===== src/rtl/uart_rx_multi_pkg.sv =====
// Shared definitions for the multi-rate UART receiver: FSM states, rate codes,
// parity modes and the rate-code to baud table.
package uart_rx_multi_pkg;

    typedef enum logic [2:0] {
        ST_IDLE,
        ST_START,
        ST_DATA,
        ST_PARITY,
        ST_STOP
    } rx_state_t;

    localparam logic [2:0] BAUD_1200   = 3'd0;
    localparam logic [2:0] BAUD_2400   = 3'd1;
    localparam logic [2:0] BAUD_4800   = 3'd2;
    localparam logic [2:0] BAUD_9600   = 3'd3;
    localparam logic [2:0] BAUD_115200 = 3'd4;

    localparam logic [1:0] PAR_NONE = 2'd0;
    localparam logic [1:0] PAR_ODD  = 2'd1;
    localparam logic [1:0] PAR_EVEN = 2'd2;

    // Unused codes fall back to 9600 baud.
    function automatic int unsigned baud_to_rate(input logic [2:0] code);
        case (code)
            BAUD_1200:   return 1200;
            BAUD_2400:   return 2400;
            BAUD_4800:   return 4800;
            BAUD_9600:   return 9600;
            BAUD_115200: return 115200;
            default:     return 9600;
        endcase
    endfunction

endpackage


===== src/rtl/uart_rx_multi_baud_sel.sv =====
// Combinational rate-code to clocks-per-bit lookup; each divide is a
// constant, so only a small mux is built.
module uart_baud_sel
    import uart_rx_multi_pkg::*;
#(
    parameter int unsigned CLK_HZ = 50000000,
    parameter int unsigned CW     = 16
) (
    input  logic [2:0]    baud_code,
    output logic [CW-1:0] clocks_per_bit
);

    localparam int unsigned CPB_1200   = CLK_HZ / baud_to_rate(BAUD_1200);
    localparam int unsigned CPB_2400   = CLK_HZ / baud_to_rate(BAUD_2400);
    localparam int unsigned CPB_4800   = CLK_HZ / baud_to_rate(BAUD_4800);
    localparam int unsigned CPB_9600   = CLK_HZ / baud_to_rate(BAUD_9600);
    localparam int unsigned CPB_115200 = CLK_HZ / baud_to_rate(BAUD_115200);

    always_comb begin
        case (baud_code)
            BAUD_1200:   clocks_per_bit = CW'(CPB_1200);
            BAUD_2400:   clocks_per_bit = CW'(CPB_2400);
            BAUD_4800:   clocks_per_bit = CW'(CPB_4800);
            BAUD_115200: clocks_per_bit = CW'(CPB_115200);
            default:     clocks_per_bit = CW'(CPB_9600);
        endcase
    end

endmodule


===== src/rtl/uart_rx_multi.sv =====
// Multi-rate UART receiver: 2-flop synchroniser, mid-bit sampling FSM,
// optional parity, 1-2 stop bits, held output word with sticky overrun.
module uart_rx_multi
    import uart_rx_multi_pkg::*;
#(
    parameter int unsigned CLK_HZ    = 50000000,
    parameter int unsigned DATA_BITS = 8,
    parameter int unsigned STOP_BITS = 1
) (
    input  logic                 clkRx,
    input  logic                 reset,
    input  logic                 serialInput,
    input  logic [2:0]           baudRate,
    input  logic [1:0]           parity,
    output logic [DATA_BITS-1:0] data,
    output logic                 dataValid,
    input  logic                 dataReady,
    output logic                 parityError,
    output logic                 framingError,
    output logic                 overrun
);

    localparam int unsigned CW        = $clog2(CLK_HZ / 1200 + 1);
    localparam logic [3:0]  LAST_DATA = 4'(DATA_BITS - 1);
    localparam logic [3:0]  LAST_STOP = 4'(STOP_BITS - 1);

    rx_state_t             state, next_state;
    logic                  sync_meta, line;
    logic [CW-1:0]         clk_count, cpb_sel, cpb_q, bit_last, half_point;
    logic [3:0]            bit_index;
    logic [1:0]            par_q;
    logic [DATA_BITS-1:0]  shift;
    logic                  par_err_q, frame_err_q;
    logic                  bit_done, par_en, commit;

    uart_baud_sel #(
        .CLK_HZ (CLK_HZ),
        .CW     (CW)
    ) u_baud_sel (
        .baud_code      (baudRate),
        .clocks_per_bit (cpb_sel)
    );

    always_comb begin
        bit_last   = cpb_q - CW'(1);
        half_point = bit_last >> 1;
        bit_done   = (clk_count == bit_last);
        par_en     = (par_q == PAR_ODD) || (par_q == PAR_EVEN);
        next_state = state;
        commit     = 1'b0;
        case (state)
            ST_IDLE:   if (!line) next_state = ST_START;
            ST_START:  if (clk_count == half_point) next_state = line ? ST_IDLE : ST_DATA;
            ST_DATA:   if (bit_done && bit_index == LAST_DATA)
                           next_state = par_en ? ST_PARITY : ST_STOP;
            ST_PARITY: if (bit_done) next_state = ST_STOP;
            ST_STOP:   if (bit_done && bit_index == LAST_STOP) begin
                           next_state = ST_IDLE;
                           commit     = 1'b1;
                       end
            default:   next_state = ST_IDLE;
        endcase
    end

    always_ff @(posedge clkRx) begin
        if (reset) state <= ST_IDLE;
        else       state <= next_state;
    end

    always_ff @(posedge clkRx) begin
        if (reset) begin
            sync_meta    <= 1'b1;
            line         <= 1'b1;
            clk_count    <= '0;
            bit_index    <= '0;
            cpb_q        <= '0;
            par_q        <= PAR_NONE;
            shift        <= '0;
            par_err_q    <= 1'b0;
            frame_err_q  <= 1'b0;
            data         <= '0;
            dataValid    <= 1'b0;
            parityError  <= 1'b0;
            framingError <= 1'b0;
            overrun      <= 1'b0;
        end else begin
            sync_meta <= serialInput;
            line      <= sync_meta;

            if (state == ST_IDLE || next_state != state || bit_done) clk_count <= '0;
            else                                                     clk_count <= clk_count + CW'(1);

            if (next_state != state)
                bit_index <= '0;
            else if (bit_done && (state == ST_DATA || state == ST_STOP))
                bit_index <= bit_index + 4'd1;

            // Rate and parity mode are frozen for the whole frame at start detect.
            if (state == ST_IDLE && !line) begin
                cpb_q       <= cpb_sel;
                par_q       <= parity;
                par_err_q   <= 1'b0;
                frame_err_q <= 1'b0;
            end

            if (bit_done) begin
                case (state)
                    ST_DATA:   shift <= {line, shift[DATA_BITS-1:1]};
                    ST_PARITY: par_err_q <= (^shift ^ line) ^ (par_q == PAR_ODD);
                    ST_STOP:   if (!line) frame_err_q <= 1'b1;
                    default:   ;
                endcase
            end

            // A commit keeps dataValid high even when the old word is consumed.
            if (commit) begin
                data         <= shift;
                parityError  <= par_err_q;
                framingError <= frame_err_q | ~line;
                dataValid    <= 1'b1;
                if (dataValid && !dataReady) overrun <= 1'b1;
            end else if (dataValid && dataReady) begin
                dataValid <= 1'b0;
            end
        end
    end

endmodule


===== config.mk =====
export PLATFORM = ihp-sg13g2
export DESIGN_NAME = uart_rx_multi
export DESIGN_NICKNAME = d
export VERILOG_FILES = /design/src/rtl/uart_rx_multi_pkg.sv /design/src/rtl/uart_rx_multi_baud_sel.sv /design/src/rtl/uart_rx_multi.sv
export SDC_FILE = /design/constraint.sdc
export NUM_CORES = 1
export LEC_CHECK = 0
export ABC_CLOCK_PERIOD_IN_PS = 2200
export BUFFER_PORTS_ARGS = -buffer_cell sg13g2_buf_2
export CAP_MARGIN = 0
export CORE_AREA = 24 24 137 140
export CTS_CLUSTER_SIZE = 5
export DETAILED_ROUTE_END_ITERATION = 12
export DIE_AREA = 0 0 161 164
export HOLD_SLACK_MARGIN = 0.05
export PLACE_DENSITY = 0.76
export SYNTH_ARGS = -nofsm -noshare
export SYNTH_HDL_FRONTEND = slang
export SYNTH_SLANG_ARGS = --single-unit

===== constraint.sdc =====
create_clock -name clkRx -period 2.2 [get_ports clkRx]
set_input_delay 0.22 -clock clkRx [delete_from_list [all_inputs] [get_ports clkRx]]
set_output_delay 0.22 -clock clkRx [all_outputs]
set_load 0.03 [all_outputs]

# After elaboration in Yosys (flattened, before gate mapping)
# Index checks and enable logic that the tools add are counted.
classes:
  n_addsub: 3
  n_mul: 0
  div_mod_pow: 0
  magnitude_cmp: 0
  eq_ne: 13
  shifts: 0
  mux: 20
  bitwise: 4
  n_reduce_logical: 21
op_table:
  columns: ["operator", "count"]
  rows:
  - ["$pmux 16 s4", 1]
  - ["$mux 3", 6]
  - ["$add 16x1->16 const B", 1]
  - ["$eq 16x15->1", 1]
  - ["$eq 16x16->1", 1]
  - ["$sub 16x1->16 const B", 1]
  - ["$pmux 3 s5", 1]
  - ["$mux 1", 11]
  - ["$eq 3x2->1 const B", 3]
  - ["$reduce_xor 8->1", 1]
  - ["$eq 3x1->1 const B", 2]
  - ["$eq 3x3->1 const B", 2]
  - ["$logic_and 1x1->1", 6]
  - ["$logic_not 3->1", 2]
  - ["$add 4x1->4 const B", 1]
  - ["$eq 4x3->1 const B", 1]
  - ["$logic_not 4->1", 1]
  - ["$logic_or 1x1->1", 4]
  - ["$reduce_and 2->1", 2]
  - ["$reduce_or 2->1", 2]
  - ["$ne 3x3->1", 1]
  - ["$eq 2x1->1 const B", 1]
  - ["$eq 2x2->1 const B", 1]
  - ["$logic_not 1->1", 2]
  - ["other kinds (5)", 6]
word_totals:
  regBits: 65
  latch_bits: 0
  ramBits: 0
  rom_bits: 0
  n_memories: 0

# Depth between registers and ports, before layout
# Gate-level depths: netlist (run 1).
logic_depth:
  ltp_word: 9
  ltp_mapped: 12
  depth_no_buf: 8

# Cells and area by module
# From an unflattened synthesis (run 1), not the netlist that was laid out.
hier_totals:
  cells_unflattened: 576
  area_unflattened_um2: 8333.4
by_module_without_submodules:
  columns: ["mod", "instances", "cells_each", "area_each_um2", "seq_area_each_um2"]
  rows:
  - ["uart_rx_multi", 1, 555, 8121.1, 3184.3]
  - ["uart_baud_sel", 1, 21, 212.3, 0.0]

# Least setup slack after synthesis (run 1)
# No wires, ideal clock.
synth_path:
  path_type: "flip-flop to flip-flop"
  start: "register cpb_q[1]"
  end: "register data[6]"
  setup_ns: 0.127
  arrival_ns: 1.731
  required_time_ns: 2.073
  setup_slack_ns: 0.342
  path_stages_with_launch: 13
  n_path_buf: 4
  period_less_slack_ns: 1.858
  cell_sequence: "dfrbpq_1 -> buf_4 -> nor4_2 -> buf_8 -> nand4_1 -> xnor2_1 -> nand4_1 -> or4_1 -> buf_2 -> nor4_2 -> buf_4 -> nand2_1 -> a21oi_1"
synth_between:
  elab_chain_cells: 5
synth_lines:
  columns: ["element", "line_no", "source"]
  rows:
  - ["from (decl)", "uart_rx_multi.sv:29", "logic [CW-1:0] clk_count, cpb_sel, cpb_q, bit_last, half_point;"]
  - ["from (signal assigned)", "uart_rx_multi.sv:100", "cpb_q <= cpb_sel;"]
  - ["$sub 16x1->16", "uart_rx_multi.sv:45", "bit_last = cpb_q - CW'(1);"]
  - ["$eq 16x16->1", "uart_rx_multi.sv:47", "bit_done = (clk_count == bit_last);"]
  - ["$logic_and 1x1->1", "uart_rx_multi.sv:57", "ST_STOP: if (bit_done && bit_index == LAST_STOP) begin"]
  - ["$mux 1", "uart_rx_multi.sv:57", null]
  - ["$mux 1", "uart_rx_multi.sv:51", "case (state)"]
  - ["to (signal assigned)", "uart_rx_multi.sv:117", "data <= shift;"]
  - ["to (decl)", "uart_rx_multi.sv:15", "output logic [DATA_BITS-1:0] data,"]
# Every way passes these cells.
# A chain may end at the register's enable or synchronous reset.

# Worst setup path in the final report (run 1)
layout_path:
  start: "register cpb_q[1]"
  end: "register shift[3]"
layout_between:
  elab_chain_cells: 3
layout_lines:
  columns: ["element", "line_no", "source"]
  rows:
  - ["$sub 16x1->16", "uart_rx_multi.sv:45", null]
  - ["$eq 16x16->1", "uart_rx_multi.sv:47", null]
  - ["$reduce_and 2->1 (no line)", null, null]
  - ["to (signal assigned)", "uart_rx_multi.sv:108", "ST_DATA: shift <= {line, shift[DATA_BITS-1:1]};"]
  - ["to (decl)", "uart_rx_multi.sv:32", "logic [DATA_BITS-1:0] shift;"]
# Every way passes these cells.

==> results of run 1 <==
[worst max path at each step]
stage          slack [ns]     start           end
6_report             0.20  cpb_q[1]      shift[3]
4_1_cts              0.06  cpb_q[4]      shift[1]
3_5_place_dp        -0.01  cpb_q[4]       data[6]
5_1_grt            0.0002  cpb_q[1]  bit_index[2]
2_1_floorplan        0.34  cpb_q[1]       data[6]
3_3_place_gp          0.1  cpb_q[4]       data[2]
[state kept, by name, summed over array words and instances, names as in the netlist]
name / count
sync_meta: 1
line: 1
data: 8
bit_index: 4
frame_err_q: 1
framingError: 1
cpb_q: 12
dataValid: 1
par_q: 2
par_err_q: 1
overrun: 1
state: 3
shift: 8
clk_count: 16
parityError: 1
[critical path, cell delays in order, from the launching register on]
cell and delay (ns):
dfrbpq_1 0.18, nor4_2 0.22, buf_2 0.18, and2_1 0.16, mux2_1 0.13, and3_1 0.12
nand4_1 0.14, or3_1 0.19, buf_1 0.10, nor3_1 0.09, buf_2 0.18, mux2_1 0.19
[per-stage QoR]
stage,util,hold slack (ns)
CTS,0.663,0.0523
floorplan,-,0.266
global placement,0.626,0.270
finish,0.668,0.0623
global route,0.668,0.0495
detailed placement,0.626,0.273
[layout by cell type (no fill, tap or decap)]
| cell | synthesis | layout |
|---|---|---|
| or2_1 | 6 | 6 |
| nor4_1 | 8 | 7 |
| nor3_1 | 26 | 26 |
| nand3_1 | 15 | 15 |
| and2_1 | 6 | 6 |
| and3_1 | 5 | 5 |
| dlygate4sd3_1 | 0 | 3 |
| buf_1 | 35 | 44 |
| nor4_2 | 3 | 4 |
| and4_1 | 3 | 3 |
| buf_4 | 5 | 3 |
| a21oi_1 | 41 | 41 |
| xor2_1 | 14 | 14 |
| a21o_1 | 2 | 2 |
| a22oi_1 | 8 | 8 |
| dfrbpq_1 | 61 | 61 |
| mux2_1 | 16 | 16 |
| nor2b_1 | 29 | 29 |
| nor2_1 | 47 | 47 |
| or3_1 | 5 | 5 |
| xnor2_1 | 34 | 34 |
| buf_2 | 8 | 23 |
| buf_8 | 2 | 20 |
| nand2_1 | 43 | 43 |
| nand2b_1 | 23 | 23 |
| nand4_1 | 10 | 10 |
| o21ai_1 | 19 | 19 |
| inv_1 | 13 | 16 |
| or4_1 | 3 | 3 |
| a221oi_1 | 7 | 7 |
| tiehi | 1 | 61 |
| nand3b_1 | 8 | 8 |
[cell type report]
| type | count | area (um^2) |
|---|---|---|
| repair buffers | 76 | 700 |
| fillers | 654 | 4240 |
| clock inverters | 3 | 16.3 |
| inverters | 13 | 70.8 |
| tie cells | 61 | 443 |
| flip-flops and latches | 61 | 2990 |
| clock buffers | 17 | 392 |
| multi-input cells | 381 | 3940 |
[per-layer routing]
metal,GRT usage,up-vias
Metal1,-,1907
Metal2,0.190,1669
Metal3,0.109,120
Metal4,0.00122,2
Metal5,0,-
[cell families after synthesis]
group / Yosys count / share of synthesized area
XOR/XNOR: 48 / 0.0936
flip-flops: 61 / 0.402
other: 1 / 0.000975
AO/OA/AOI/OAI: 77 / 0.102
multiplexers: 16 / 0.0390
buffers and inverters: 63 / 0.0695
AND/OR/NAND/NOR: 240 / 0.293
[timing repair]
action	CTS	global route
setup buffers	2	2
setup endpoints to repair	4	30
hold endpoints to repair	2	1
gates resized for setup	0	3
hold buffers	2	1
pin swaps	1	3
[report_power, final]
part	total, mW	switching (mW)	internal, mW
Clock	0.880	0.329	0.551
Sequential	1.52	0.00658	1.51
Combinational	0.211	0.125	0.0863
==> results.sh, run 1 <==
export IMPL_synth_cell_types=31
export IMPL_worstHoldPathCells=2
export IMPL_routed_via_density=6.04
export IMPL_endpoint_kind="register"
export IMPL_core_area_um2=12800
export IMPL_layout_nets=620
export IMPL_min_from="reset"
export IMPL_crit_fanout=8
export IMPL_root_buffer="buf_4"
export IMPL_drv_cap=0
export IMPL_design_area_um2=8550
export IMPL_grt_overflow=0
export IMPL_diodes=0
export IMPL_area_growth_pct=14.9
export IMPL_setup_slack_ns=0.203
export IMPL_cts_max_level=4
export IMPL_post_drt_wl_per_cell_um=21.9
export IMPL_rr_startpoint="cpb_q[1]"
export IMPL_post_dp_cell_area_um2=8010
export IMPL_wl_metal3_mm=5.82
export IMPL_min_period_ns=2.00
export IMPL_fin_skew_ns=0.00766
export IMPL_p_leak_nw=304
export IMPL_grt_max_degree=17
export IMPL_avgSynthCellArea_um2=14.7
export IMPL_clock_fmax_ghz=0.501
export IMPL_dp_hpwl_mm=10.4
export IMPL_crit_arrival_ns=2.21
export IMPL_hold_class="in -> reg"
export IMPL_yosysSeqAreaShare=0.402
export IMPL_cts_tree="done"
export IMPL_fin_cells=612
export IMPL_grtUsageTotal=0.0725
export IMPL_antenna_left=0
export IMPL_grt_pass1_wl_mm=22.3
export IMPL_antenna_found_initial=0
export IMPL_ys_ff_latch=61
export IMPL_r2r_slack_ns=0.20
export IMPL_finalCritPeriodShare=0.908
export IMPL_ys_flop_type="dfrbpq_1"
export IMPL_violations="fanout limit"
export IMPL_yosysTopAreaCell="dfrbpq_1"
export IMPL_ir_drop_mv=4.96
export IMPL_drive_gt1_frac=0.0817
export IMPL_status="complete, but fails checks"
export IMPL_gp_congestion=0.495
export IMPL_r2r_end="shift[3]"
export IMPL_finalHoldViolCount=0
export IMPL_synthesis_area_um2=7440
export IMPL_netlist_area_leader_share=0.402
export IMPL_top_layer_used="Metal5"
export IMPL_die_h_um=164
export IMPL_setup_tns_ns=0
export IMPL_slew_limit_headroom=0.890
export IMPL_required_ns=2.41
export IMPL_die_w_um=161
export IMPL_drv_slew=0
export IMPL_metal2_length_mm=7.02
export IMPL_first_iter_violations=209
export IMPL_dp_slack_ns=-0.0149
export IMPL_cp_start_kind="register"
export IMPL_power_total_mw=2.61
export IMPL_place_inst=585
export IMPL_syn_inst=506
export IMPL_path_clk_slew_ns=0.03
export IMPL_hold_path_end="data[7]"
export IMPL_synth_commonest_cells="61 x dfrbpq_1, 47 x nor2_1, 43 x nand2_1"
export IMPL_cts_buffer_depth=2
export IMPL_yosys_warnings=1
export IMPL_routed_wl_mm=13.4
export IMPL_firstDrtPassIters=4
export IMPL_taps=0
export IMPL_rsz0062_at_grt="no"
export IMPL_io_pins=21
export IMPL_p_per_area_nw_per_um2=305
export IMPL_synthTopCellsByArea="dfrbpq_1 40%, xnor2_1 6.6%, a21oi_1 5.0%, nor2_1 4.6%, nand2_1 4.2%"
export IMPL_clock_latency_ns=0.33
export IMPL_dieArea_um2=26400
export IMPL_rows=30
export IMPL_synth_most_common_cell="dfrbpq_1"
export IMPL_clock_sinks=61
export IMPL_metal4_length_um=585
export IMPL_worst_pin_slew_ns=0.275
export IMPL_vias=3698
export IMPL_path_class="reg -> reg"
export IMPL_rr_worst_depth=11
export IMPL_start_util=0.582
export IMPL_io_buffers=20
export IMPL_drc=0
export IMPL_grt_pass1_vias=3702
export IMPL_drv_fanout=1
export IMPL_setup_violations_final=0
export IMPL_cts_buffers=17
Note: power is estimated with default switching activity, not from simulation.
==> run 2, diff against run 1 <==
--- a/config.mk
+++ b/config.mk
@@ -5,13 +5,14 @@
 export SDC_FILE = /design/constraint.sdc
 export NUM_CORES = 1
 export LEC_CHECK = 0
+export ABC_AREA = 1
 export ABC_CLOCK_PERIOD_IN_PS = 2200
 export BUFFER_PORTS_ARGS = -buffer_cell sg13g2_buf_2
 export CAP_MARGIN = 0
-export CORE_AREA = 24 24 137 140
+export CORE_AREA = 24 24 132 135
 export CTS_CLUSTER_SIZE = 5
 export DETAILED_ROUTE_END_ITERATION = 12
-export DIE_AREA = 0 0 161 164
+export DIE_AREA = 0 0 156 159
 export HOLD_SLACK_MARGIN = 0.05
 export PLACE_DENSITY = 0.76
 export SYNTH_ARGS = -nofsm -noshare
==> results.sh, run 2 <==
export IMPL_root_buffer="buf_4"
export IMPL_cp_start_kind="register"
export IMPL_largestRegisters="clk_count: 16 flops, cpb_q: 12 flops"
export IMPL_antenna_found_initial=0
export IMPL_finalHoldViolCount=0
export IMPL_drv_cap=0
export IMPL_wl_metal3_mm=4.68
export IMPL_diodes=0
export IMPL_routed_via_density=5.36
export IMPL_p_leak_nw=238
export IMPL_synth_commonest_cells="85 x nand2_1, 65 x inv_1, 61 x dfrbpq_1"
export IMPL_hold_class="in -> reg"
export IMPL_required_ns=2.39
export IMPL_synthTopCellsByArea="dfrbpq_1 44%, nand2_1 9.1%, xnor2_1 8.2%, a21oi_1 5.9%, inv_1 5.2%"
export IMPL_worst_pin_slew_ns=0.274
export IMPL_rows=28
export IMPL_ys_flop_type="dfrbpq_1"
export IMPL_cts_buffer_depth=2
export IMPL_firstDrtPassIters=4
export IMPL_metal4_length_um=456
export IMPL_setup_slack_ns=-0.138
export IMPL_grt_overflow=0
export IMPL_final_cell_mix="74 x nand2_1, 66 x inv_1, 61 x tiehi, 59 x dfrbpq_1, 58 x buf_1"
export IMPL_crit_arrival_ns=2.53
export IMPL_metal2_length_mm=7.03
export IMPL_drc=0
export IMPL_rsz0062_at_grt="yes"
export IMPL_cts_tree="done"
export IMPL_ys_ff_latch=61
export IMPL_die_h_um=159
export IMPL_die_w_um=156
export IMPL_grt_pass1_wl_mm=20.2
export IMPL_holdWs_ns=0.0743
export IMPL_synth_cell_types=27
export IMPL_drv_fanout=1
export IMPL_place_inst=593
export IMPL_syn_inst=489
export IMPL_fin_skew_ns=0.00555
export IMPL_dp_slack_ns=-0.0493
export IMPL_grt_pass1_vias=3434
export IMPL_io_buffers=20
export IMPL_endpoint_kind="register"
export IMPL_io_pins=21
export IMPL_cts_buffers=17
export IMPL_drive_gt1_frac=0.147
export IMPL_regMostFlops="clk_count"
export IMPL_slew_limit_headroom=0.891
export IMPL_drv_slew=0
export IMPL_synthesis_area_um2=6760
export IMPL_netlist_area_leader_share=0.442
export IMPL_crit_fanout=6
export IMPL_violations="fanout limit, setup timing"
export IMPL_clock_sinks=61
export IMPL_largest_reg_flops=16
export IMPL_status="complete, but fails checks"
export IMPL_setup_violations_final=26
export IMPL_yosysSeqAreaShare=0.442
export IMPL_dp_hpwl_mm=9.19
export IMPL_mostFrequentLayoutCell="nand2_1"
export IMPL_fin_cells=647
export IMPL_gp_congestion=0.477
export IMPL_synth_most_common_cell="nand2_1"
export IMPL_taps=0
export IMPL_area_growth_pct=23.6
export IMPL_vias=3465
export IMPL_layout_nets=655
export IMPL_clock_fmax_ghz=0.428
export IMPL_grt_max_degree=17
export IMPL_min_period_ns=2.34
export IMPL_dieArea_um2=24800
export IMPL_antenna_left=0
export IMPL_finalCritPeriodShare=1.06
export IMPL_grtUsageTotal=0.0702
export IMPL_start_util=0.591
export IMPL_yosys_warnings=1
export IMPL_clock_latency_ns=0.33
export IMPL_first_iter_violations=219
export IMPL_post_drt_wl_per_cell_um=18.9
export IMPL_path_class="reg -> reg"
export IMPL_path_clk_slew_ns=0.03
export IMPL_yosysTopAreaCell="dfrbpq_1"
export IMPL_core_area_um2=11400
export IMPL_ir_drop_mv=5.90
export IMPL_routed_wl_mm=12.2
export IMPL_p_per_area_nw_per_um2=319
export IMPL_cts_max_level=4
export IMPL_avgSynthCellArea_um2=13.8
-- run 2: cells by family after synthesis --
kind of cell / after synthesis / synth area share
DFF: 61 / 0.442
buffers and inverters: 78 / 0.0709
xor gates and xnor gates: 41 / 0.0880
other: 1 / 0.00107
AOI/OAI and AO/OA: 74 / 0.101
and+or+nand+nor: 234 / 0.297
-- run 2: power by group --
group	internal (mW)	switching [mW]	total (mW)
Combinational	0.119	0.165	0.284
Sequential	1.51	0.00683	1.52
Clock	0.550	0.311	0.862
Total	2.18	0.483	2.67
-- run 2: worst paths after layout --
| kind | start | slack [ns] | endpoint | cells past startpoint |
|---|---|---|---|---|
| worst min register to register | sync_meta | 0.28 | line | 1 |
| worst min-delay path | parity[0] | 0.07 | par_q[0] | 3 |
| worst max register to register | cpb_q[14] | -0.14 | clk_count[8] | 20 |
| worst max-delay path | cpb_q[14] | -0.14 | clk_count[8] | 20 |
-- run 2: repair_timing --
item | in CTS | in global routing
resized for setup | 8 | 25
pin swaps | 5 | 19
setup buffers | 23 | 12
hold endpoints to repair | 1 | 1
cloned | 0 | 0
hold buffers | 1 | 1
endpoints found under the setup margin | 7 | 40
-- run 2: routing by layer --
metal   share of wire  up-vias  GRT usage
Metal1              -     1871          -
Metal2           0.58     1489      0.188
Metal3           0.38      101     0.0992
Metal4          0.037        4    0.00215
Metal5         0.0030        -          0
-- run 2: layout make-up --
cell class	count	area (um^2)
clock buffer	17	392
sequential	61	2990
fill	525	3070
multi-input combinational	349	3390
tie	61	443
clock inverter	3	16.3
inverter	65	357
timing repair buffer	91	766
-- run 2: stage by stage --
step	cell area (um^2)	utilization	TNS (ns)	total power, mW
global placement	7540	0.660	0	1.76
finish	8360	0.731	-2.29	2.67
CTS	8180	0.715	-0.0550	2.66
global route	8360	0.731	-10.33	2.77
floorplan	7200	-	0	1.72
detailed placement	7540	0.660	-0.225	1.77
-- run 2: critical path, stage by stage (launching register included) --
cell	delay, ns
dfrbpq_2	0.18
nor2_2	0.08
nand3_1	0.13
nor3_2	0.13
nand3_1	0.16
nor3_2	0.16
nand3_1	0.10
buf_2	0.11
nand2_2	0.06
buf_1	0.08
nand2_1	0.05
nand2_1	0.05
nor2b_2	0.11
nand3_1	0.13
nand2_2	0.07
nand2_2	0.06
o21ai_1	0.10
nand3_1	0.14
buf_4	0.13
buf_4	0.09
nor3_1	0.07
==> run 3, diff against run 2 <==
--- a/config.mk
+++ b/config.mk
@@ -7,14 +7,15 @@
 export LEC_CHECK = 0
 export ABC_AREA = 1
 export ABC_CLOCK_PERIOD_IN_PS = 2200
-export BUFFER_PORTS_ARGS = -buffer_cell sg13g2_buf_2
 export CAP_MARGIN = 0
-export CORE_AREA = 24 24 132 135
+export CORE_AREA = 24 24 152 117
 export CTS_CLUSTER_SIZE = 5
 export DETAILED_ROUTE_END_ITERATION = 12
-export DIE_AREA = 0 0 156 159
+export DIE_AREA = 0 0 176 141
+export DONT_BUFFER_PORTS = 1
 export HOLD_SLACK_MARGIN = 0.05
-export PLACE_DENSITY = 0.76
+export PLACE_DENSITY = 0.75
+export SETUP_SLACK_MARGIN = 0.3
 export SYNTH_ARGS = -nofsm -noshare
 export SYNTH_HDL_FRONTEND = slang
 export SYNTH_SLANG_ARGS = --single-unit
==> results.sh, run 3 (synthesis results as in run 2) <==
export IMPL_status="complete, but fails checks"
export IMPL_violations="fanout limit, setup timing"
export IMPL_antenna_found_initial=0
export IMPL_largestRegisters="clk_count: 16 flops, cpb_q: 12 flops"
export IMPL_taps=0
export IMPL_ir_drop_mv=3.93
export IMPL_largest_reg_flops=16
export IMPL_io_buffers=0
export IMPL_rr_startpoint="cpb_q[14]"
export IMPL_fill_cells=486
export IMPL_antenna_left=0
export IMPL_die_w_um=176
export IMPL_gp_congestion=0.494
export IMPL_firstDrtPassIters=4
export IMPL_setup_violations_final=22
export IMPL_cts_buffers=17
export IMPL_min_from="baudRate[2]"
export IMPL_endpoint_kind="register"
export IMPL_grtUsageTotal=0.0726
export IMPL_grt_pass1_wl_mm=20.6
export IMPL_fin_cells=641
export IMPL_rsz0062_at_grt="yes"
export IMPL_crit_arrival_ns=2.57
export IMPL_clock_latency_ns=0.33
export IMPL_drive_gt1_frac=0.167
export IMPL_hold_path_end="cpb_q[9]"
export IMPL_core_area_um2=11100
export IMPL_clock_sinks=61
export IMPL_first_iter_violations=249
export IMPL_grt_util_metal4=0.00312
export IMPL_rr_worst_depth=21
export IMPL_area_growth_pct=26.8
export IMPL_setup_slack_ns=-0.171
export IMPL_layout_nets=638
export IMPL_use_metal3=0.122
export IMPL_min_period_ns=2.37
export IMPL_grt_max_degree=17
export IMPL_worst_pin_slew_ns=0.344
export IMPL_routed_via_density=5.50
export IMPL_io_pins=21
export IMPL_mostFrequentLayoutCell="nand2_1"
export IMPL_r2r_end="clk_count[6]"
export IMPL_drv_cap=0
export IMPL_required_ns=2.40
export IMPL_path_class="reg -> reg"
export IMPL_finalCritPeriodShare=1.08
export IMPL_dieArea_um2=24800
export IMPL_dp_hpwl_mm=9.34
export IMPL_grt_use_metal2=0.171
export IMPL_drv_fanout=1
export IMPL_clock_fmax_ghz=0.422
export IMPL_grt_busiest_layer="Metal2"
export IMPL_drv_slew=0
export IMPL_finalHoldViolCount=0
export IMPL_cp_start_kind="register"
export IMPL_r2r_slack_ns=-0.17
export IMPL_start_util=0.609
export IMPL_crit_fanout=4
export IMPL_slew_limit_headroom=0.863
export IMPL_worstHoldPathCells=3
export IMPL_regMostFlops="clk_count"
export IMPL_hold_class="in -> reg"
export IMPL_drc=0
export IMPL_final_cell_mix="70 x nand2_1, 64 x inv_1, 61 x tiehi, 59 x dfrbpq_1, 54 x buf_1"
export IMPL_grt_overflow=0
export IMPL_place_inst=571
export IMPL_cts_buffer_depth=2
export IMPL_cts_tree="done"
export IMPL_holdWs_ns=0.0835
export IMPL_p_leak_nw=210
export IMPL_rows=23
export IMPL_grt_pass1_vias=3439
export IMPL_die_h_um=141
export IMPL_cts_max_level=4
export IMPL_vias=3528
export IMPL_fin_skew_ns=0.00513
export IMPL_path_clk_slew_ns=0.03
export IMPL_root_buffer="buf_4"
export IMPL_diodes=0
export IMPL_routed_wl_mm=13.2
export IMPL_post_drt_wl_per_cell_um=20.6
export IMPL_p_per_area_nw_per_um2=324
==> run 3: cell count changes in the layout (fill, tap and decap cells not counted), sizes merged <==
| cell | before | now |
|---|---|---|
| buf | 106 | 95 |
| dlygate4sd3 | 2 | 7 |
==> run 3: final cells by class <==
type | instances | area [um^2] | share of cell area
Timing Repair Buffer | 74 | 791 | 0.0923
Sequential cell | 61 | 2990 | 0.349
Tie cell | 61 | 443 | 0.0517
Multi-Input combinational cell | 349 | 3490 | 0.407
Clock buffer | 28 | 472 | 0.0550
Inverter | 65 | 368 | 0.0430
Clock inverter | 3 | 16.3 | 0.00191
==> run 3: power by group <==
group	switching (mW)	internal [mW]
registers	0.00710	1.51
clock network	0.345	0.607
logic	0.176	0.126
==> run 3: worst max-delay path, cell delays in order, from the launching register on <==
cell and delay (ns):
dfrbpq_2 0.19, nor2_2 0.08, nand3_1 0.15, buf_2 0.13
nor2_1 0.08, nand2b_1 0.12, nand2_1 0.08, nand2_1 0.09
xnor2_1 0.11, nor2_1 0.12, nand3_1 0.10, nor2b_1 0.08
nand3_1 0.09, nor2_1 0.09, nand3_1 0.11, nand2_2 0.07
nor3_1 0.04, nor2_1 0.08, nand3_1 0.16, buf_4 0.14
buf_2 0.10, nor3_1 0.07
==> run 3: timing repair <==
item	4_1_cts	5_1_grt
resized for setup	29	38
setup endpoints to repair	42	45
hold buffers	7	0
pin swaps	15	17
endpoints found under the hold margin	20	0
setup buffers	19	11
==> run 3: how the worst max path moves through the flow <==
stage | cells after the start | from | endpoint
detailed placement | 19 | cpb_q[1] | clk_count[13]
finish | 21 | cpb_q[14] | clk_count[6]
global placement | 21 | cpb_q[1] | clk_count[1]
floorplan | 17 | cpb_q[1] | clk_count[6]
global route | 21 | cpb_q[14] | clk_count[6]
CTS | 18 | cpb_q[14] | clk_count[13]
==> run 3: routing by layer <==
layer	vias to the layer above	part of all wire	routed length, um
Metal1	1857	-	-
Metal3	112	0.45	5880
Metal4	10	0.047	619
Metal5	-	0.0064	84
Metal2	1549	0.50	6630
==> run 3: per-stage QoR <==
stage | setup TNS (ns) | total power [mW] | utilization | cell area, um^2 | setup slack (ns)
2_1_floorplan | 0 | 1.72 | - | 7260 | 0.203
3_3_place_gp | 0 | 1.76 | 0.668 | 7420 | 0.0233
3_5_place_dp | -1.65 | 1.77 | 0.668 | 7420 | -0.131
4_1_cts | -1.22 | 2.76 | 0.746 | 8280 | -0.0837
5_1_grt | -9.85 | 2.88 | 0.772 | 8570 | -0.403
6_report | -2.97 | 2.77 | 0.772 | 8570 | -0.171
